==> src/rtl/fp_mult_pipe.sv <==
// Three-stage pipelined FP32 multiplier (flush-to-zero, saturating, no Inf/NaN) with valid/ready back-pressure.
// Define FP_MULT_RNE_EN for round-to-nearest-even in stage 3; the default build truncates.
module fp_mult_pipe #(
    parameter int TAG_W = 4
) (
    input  logic             clk,
    input  logic             rst_n,
    input  logic             in_valid,
    output logic             in_ready,
    input  logic [31:0]      a,
    input  logic [31:0]      b,
    input  logic [TAG_W-1:0] in_tag,
    output logic             out_valid,
    input  logic             out_ready,
    output logic [31:0]      p,
    output logic [TAG_W-1:0] out_tag
);

`ifdef FP_MULT_RNE_EN
    localparam int PROD_LSB = 0;
`else
    localparam int PROD_LSB = 23;
`endif
    localparam int PROD_W = 48 - PROD_LSB;

    logic                    adv;
    logic                    vld_p0;
    logic                    vld_p1;
    logic                    sign_p0;
    logic                    zero_p0;
    logic signed [9:0]       exp_p0;
    logic [23:0]             siga_p0;
    logic [23:0]             sigb_p0;
    logic [TAG_W-1:0]        tag_p0;
    logic                    sign_p1;
    logic                    zero_p1;
    logic signed [9:0]       exp_p1;
    logic [47:PROD_LSB]      prod_p1;
    logic [TAG_W-1:0]        tag_p1;
    logic signed [9:0]       exp_n;
    logic [22:0]             man_n;
    logic [31:0]             p_next;

    // Boundary handling: zero flag and underflow give signed zero, overflow saturates to max finite.
    function automatic logic [31:0] sat_pack(input logic sign, input logic zero,
                                             input logic signed [9:0] exp_in,
                                             input logic [22:0] man);
        logic [31:0] r;
        if (zero || (exp_in <= 10'sd0))
            r = {sign, 31'b0};
        else if (exp_in >= 10'sd255)
            r = {sign, 8'hFE, 23'h7FFFFF};
        else
            r = {sign, exp_in[7:0], man};
        return r;
    endfunction

`ifdef FP_MULT_RNE_EN
    function automatic logic [23:0] rne_round(input logic [22:0] man, input logic guard,
                                              input logic sticky);
        return {1'b0, man} + {23'b0, guard & (sticky | man[0])};
    endfunction
`endif

    assign in_ready = ~(out_valid & ~out_ready);
    assign adv      = in_ready;

    always_ff @(posedge clk or negedge rst_n) begin
        if (!rst_n) begin
            vld_p0    <= 1'b0;
            vld_p1    <= 1'b0;
            out_valid <= 1'b0;
        end else if (adv) begin
            vld_p0    <= in_valid;
            vld_p1    <= vld_p0;
            out_valid <= vld_p1;
        end
    end

    // Stage 1: unpack operands, flag zero/denormal inputs, form biased exponent sum
    always_ff @(posedge clk) begin
        if (adv) begin
            sign_p0 <= a[31] ^ b[31];
            zero_p0 <= (a[30:23] == 8'd0) || (b[30:23] == 8'd0);
            exp_p0  <= $signed({2'b00, a[30:23]}) + $signed({2'b00, b[30:23]}) - 10'sd127;
            siga_p0 <= {1'b1, a[22:0]};
            sigb_p0 <= {1'b1, b[22:0]};
            tag_p0  <= in_tag;
        end
    end

    // Stage 2: significand product; truncating builds keep only the bits normalization reads
    always_ff @(posedge clk) begin
        if (adv) begin
            sign_p1 <= sign_p0;
            zero_p1 <= zero_p0;
            exp_p1  <= exp_p0;
            prod_p1 <= PROD_W'(({24'b0, siga_p0} * {24'b0, sigb_p0}) >> PROD_LSB);
            tag_p1  <= tag_p0;
        end
    end

    // Stage 3: normalize, optionally round, apply boundary rules and pack
`ifdef FP_MULT_RNE_EN
    logic        guard_n;
    logic        sticky_n;
    logic [23:0] man_r;
`endif

    always_comb begin
        exp_n = exp_p1;
        man_n = prod_p1[45:23];
        if (prod_p1[47]) begin
            exp_n = exp_p1 + 10'sd1;
            man_n = prod_p1[46:24];
        end
`ifdef FP_MULT_RNE_EN
        guard_n  = prod_p1[47] ? prod_p1[23] : prod_p1[22];
        sticky_n = prod_p1[47] ? (|prod_p1[22:0]) : (|prod_p1[21:0]);
        man_r    = rne_round(man_n, guard_n, sticky_n);
        if (man_r[23])
            exp_n = exp_n + 10'sd1;
        man_n = man_r[22:0];
`endif
        p_next = sat_pack(sign_p1, zero_p1, exp_n, man_n);
    end

    always_ff @(posedge clk or negedge rst_n) begin
        if (!rst_n) begin
            p       <= 32'b0;
            out_tag <= '0;
        end else if (adv) begin
            p       <= p_next;
            out_tag <= tag_p1;
        end
    end

endmodule

==> config.mk <==
export PLATFORM = ihp-sg13g2
export DESIGN_NAME = fp_mult_pipe
export DESIGN_NICKNAME = d
export VERILOG_FILES = /design/src/rtl/fp_mult_pipe.sv
export SDC_FILE = /design/constraint.sdc
export NUM_CORES = 2
export LEC_CHECK = 0
export BUFFER_PORTS_ARGS = -buffer_cell sg13g2_buf_2
export CAP_MARGIN = 5
export CORE_MARGIN = 20
export CORE_UTILIZATION = 70
export DETAILED_ROUTE_END_ITERATION = 8
export PLACE_DENSITY = 0.86
export SKIP_LAST_GASP = 1
export SLEW_MARGIN = 20
export SYNTH_ARGS = -nofsm -noshare
export SYNTH_HDL_FRONTEND = slang
export SYNTH_SLANG_ARGS = --single-unit
==> constraint.sdc <==
create_clock -name clk -period 9.2 [get_ports clk]
set_clock_uncertainty 0.15 [all_clocks]
set_input_delay 1.38 -clock clk [delete_from_list [all_inputs] [get_ports clk]]
set_output_delay 1.38 -clock clk [all_outputs]
set_load 0.1 [all_outputs]
==> results.py <==
metrics = {
    "global_routing": {
        "grt_use_metal3_pct": 23.42,
        "grtUsagemetal4_pct": 1.062,
        "grt_pass1_wl_mm": 216.3,
        "grt_pass1_vias": 34240,
        "grt_max_degree": 17,
        "overflow": 0,
        "grt_antenna_before_repair": 1,
        "grt_use_metal2_pct": 36.79,
        "grt_use_total_pct": 14.96,
        "top_usage_layer": "Metal2",
    },
    "worst_setup_path": {
        "path_common_cell": "buf_1",
        "cp.required_ns": 9.23,
        "crit_slowest_cell": "a221oi_1",
        "path_delay_family": "XOR/XNOR gates",
        "reg2reg_depth": 33,
        "cp-start-kind": "flop",
        "critical_path_class": "reg2reg",
        "cp_num_buf_inv": 7,
        "cp_data_arrival_time_ns": 5.86,
        "critical-path-max-stage-delay_ns": 0.30,
        "critPathMaxFanout": 8,
        "cp.depth": 33,
        "crit_path_end_kind": "flop",
    },
    "clock_network": {
        "cts_resized": 0,
        "clk_pin_slew_ns": 0.02,
        "worstSkewPairLatency_ns": 0.32,
        "cts_buffers": 49,
        "htree_levels": 5,
        "clock_sinks": 142,
        "post-cts-setup-buffers": 0,
        "clockBufferDepth": 3,
        "cts_root_buf": "buf_16",
        "cts_tree": "done",
        "hold_buffers": 0,
    },
    "die": {
        "start_util_pct": 70.74,
        "nWellTaps": 0,
        "die_area_mm2": 0.1167,
        "fp.coreArea_mm2": 0.09002,
        "io_pins": 110,
        "rows": 79,
        "die_w_um": 341.6,
        "die_h_um": 341.6,
    },
    "route": {
        "dr.first_iter.drc_count": 2929,
        "drc_errors": 0,
        "wire_per_inst_um": 24.48,
        "drt_first_pass_iters": 5,
        "via_per_inst": 6.659,
        "vias": 37620,
        "ant_nets": 0,
        "wl_mm": 138.3,
    },
    "cells_and_area": {
        "area_delta_synth_final_pct": -1.163,
        "multiInputGateArea_mm2": 0.04817,
        "nNetsFinal": 5709,
        "fin_util_pct": 69.92,
        "fillers": 4636,
        "register_area_mm2": 0.006956,
        "layout-drive-gt1-share_pct": 3.594,
        "antenna_cells": 0,
    },
    "synthesis": {
        "yosysSeqAreaShare_pct": 10.93,
        "synth_cell_type_count": 39,
        "synth_comb_area_leader": "simple AND/OR/NAND/NOR gates",
        "synth_xor_xnor_area_share_pct": 21.82,
        "synth-simple-area-share_pct": 29.72,
        "yosysWarningCount": 1,
        "synthMuxAreaShare_pct": 1.881,
        "synth-compound-area-share_pct": 22.24,
        "syn_area_per_cell_um2": 11.48,
        "ys_ff_latch": 142,
        "synth_flop_cell": "dfrbpq_1",
        "syn_inst": 5547,
        "synth_area_mm2": 0.06368,
    },
    "run": {
        "maxCapViolations": 0,
    },
    "timing": {
        "tns_ns": 0,
        "fmax_mhz": 171.7,
        "rsz0062_at_grt": "false",
        "tightest_slew_ns": 0.5539,
        "setup_viol": 0,
        "period_share_pct": 63.30,
        "drv_fanout": 1,
        "finalHoldViolCount": 0,
        "relSlewSlack_pct": 77.91,
        "period_needed_ns": 5.824,
        "slew_viol_final": 0,
    },
    "place": {
        "port_buffers": 109,
        "dp.final_hpwl_mm": 112.7,
        "routabilityCongestion": 0.5111,
    },
    "hold_path": {
        "min_delay_path_depth": 2,
        "holdCritPathClass": "reg2reg",
    },
    "status": {
        "status": "complete, but fails checks",
        "violations": "fanout limit",
    },
}
[cell usage in the layout, fill, tap and decap left out, types with 17 or more instances in the layout]
cell type,instances
or3_1,28
buf_1,416
a21oi_1,407
nand2_2,17
a221oi_1,69
buf_2,109
xor2_1,234
nand2b_1,122
nand2_1,848
nor4_1,26
nand3_1,148
mux2_1,66
o21ai_1,600
or2_1,137
buf_16,49
and3_1,36
nor3_1,85
nor2b_1,69
inv_1,142
nor2_1,381
xnor2_1,723
nand4_1,109
nand3b_1,32
dfrbpq_1,142
a22oi_1,168
a21o_1,164
and2_1,172
tiehi,103
[final timing paths]
path / end / slack, ns / from
setup / recovery: prod_p1[43]$_DFFE_PN_ / 3.38 / sigb_p0[7]$_DFFE_PN_
hold / removal: exp_p0[4]$_DFFE_PN_ / 0.14 / exp_p0[4]$_DFFE_PN_
setup reg to reg: prod_p1[43]$_DFFE_PN_ / 3.38 / sigb_p0[7]$_DFFE_PN_
hold reg to reg: exp_p0[4]$_DFFE_PN_ / 0.14 / exp_p0[4]$_DFFE_PN_
max in group asynchronous: p[0]$_DFFE_PN0N_ / 7.21 / rst_n
min in group asynchronous: out_tag[3]$_DFFE_PN0N_ / 1.13 / rst_n
[worst register-to-register path: cells and delay by family (launching register included)]
kind | cells | stage delay [ns]
and+or+nand+nor | 5 | 0.76
xor gates and xnor gates | 10 | 1.70
DFF | 1 | 0.22
AOI/OAI and AO/OA | 11 | 1.61
buffers and inverters | 7 | 1.26
[state kept, by name, indices dropped and copies added (netlist names)]
name	cells
prod_p1	25
tag_p1	4
sigb_p0	23
exp_p1	10
sign_p1	1
p	32
exp_p0	10
out_tag	4
siga_p0	23
vld_p0	1
out_valid	1
tag_p0	4
sign_p0	1
zero_p0	1
vld_p1	1
zero_p1	1
[cell type report]
type | count | share of cell area (%)
Sequential cell | 142 | 11.05
Clock inverter | 14 | 0.1211
Multi-Input combinational cell | 4681 | 76.54
Clock buffer | 49 | 3.532
Inverter | 135 | 1.194
Timing Repair Buffer | 525 | 6.368
Tie cell | 103 | 1.188
[cell usage after synthesis, types with 66 or more instances]
cell	n	area share [%]
a21o_1	164	3.3
a21oi_1	407	5.8
a221oi_1	69	1.6
a22oi_1	168	2.9
and2_1	172	2.5
buf_1	281	3.2
buf_2	98	1.4
buf_8	123	4.6
dfrbpq_1	142	11
inv_1	128	1.1
mux2_1	66	1.9
nand2_1	848	9.7
nand2b_1	122	1.7
nand3_1	148	2.1
nand4_1	109	1.9
nor2_1	381	4.3
nor2b_1	69	0.98
nor3_1	85	1.2
o21ai_1	600	8.5
or2_1	137	2.0
xnor2_1	723	16
xor2_1	234	5.3
[routing by layer]
layer	routed length (um)	share of wire, %
Metal2	65250	47
Metal3	59940	43
Metal4	12720	9.2
Metal5	371	0.27
[metrics by stage]
stage                     worst slack (ns)  instance area [um2]  hold slack (ns)  std cells
after floorplan                      4.907                64420           0.1121       5649
after global placement               3.663                60640           0.1225       5586
after detailed placement             3.499                60640           0.1267       5586
after CTS                            3.509                62940           0.1387       5649
after global routing                 2.921                62940           0.1066       5649
final                                3.376                62940           0.1389       5649
[cell families (layout without fill, tap and decap cells)]
| kind of cell | Yosys count | after routing |
|---|---|---|
| DFF | 142 | 142 |
| muxes | 66 | 66 |
| other | 1 | 103 |
| and+or+nand+nor | 2242 | 2242 |
| buffers and inverters | 723 | 723 |
| xor gates and xnor gates | 957 | 957 |
| AOI/OAI and AO/OA | 1416 | 1416 |
Power is left out: the tool's default activity adds up to more than one toggle a clock period on the data nets, which glitch-free logic cannot reach.
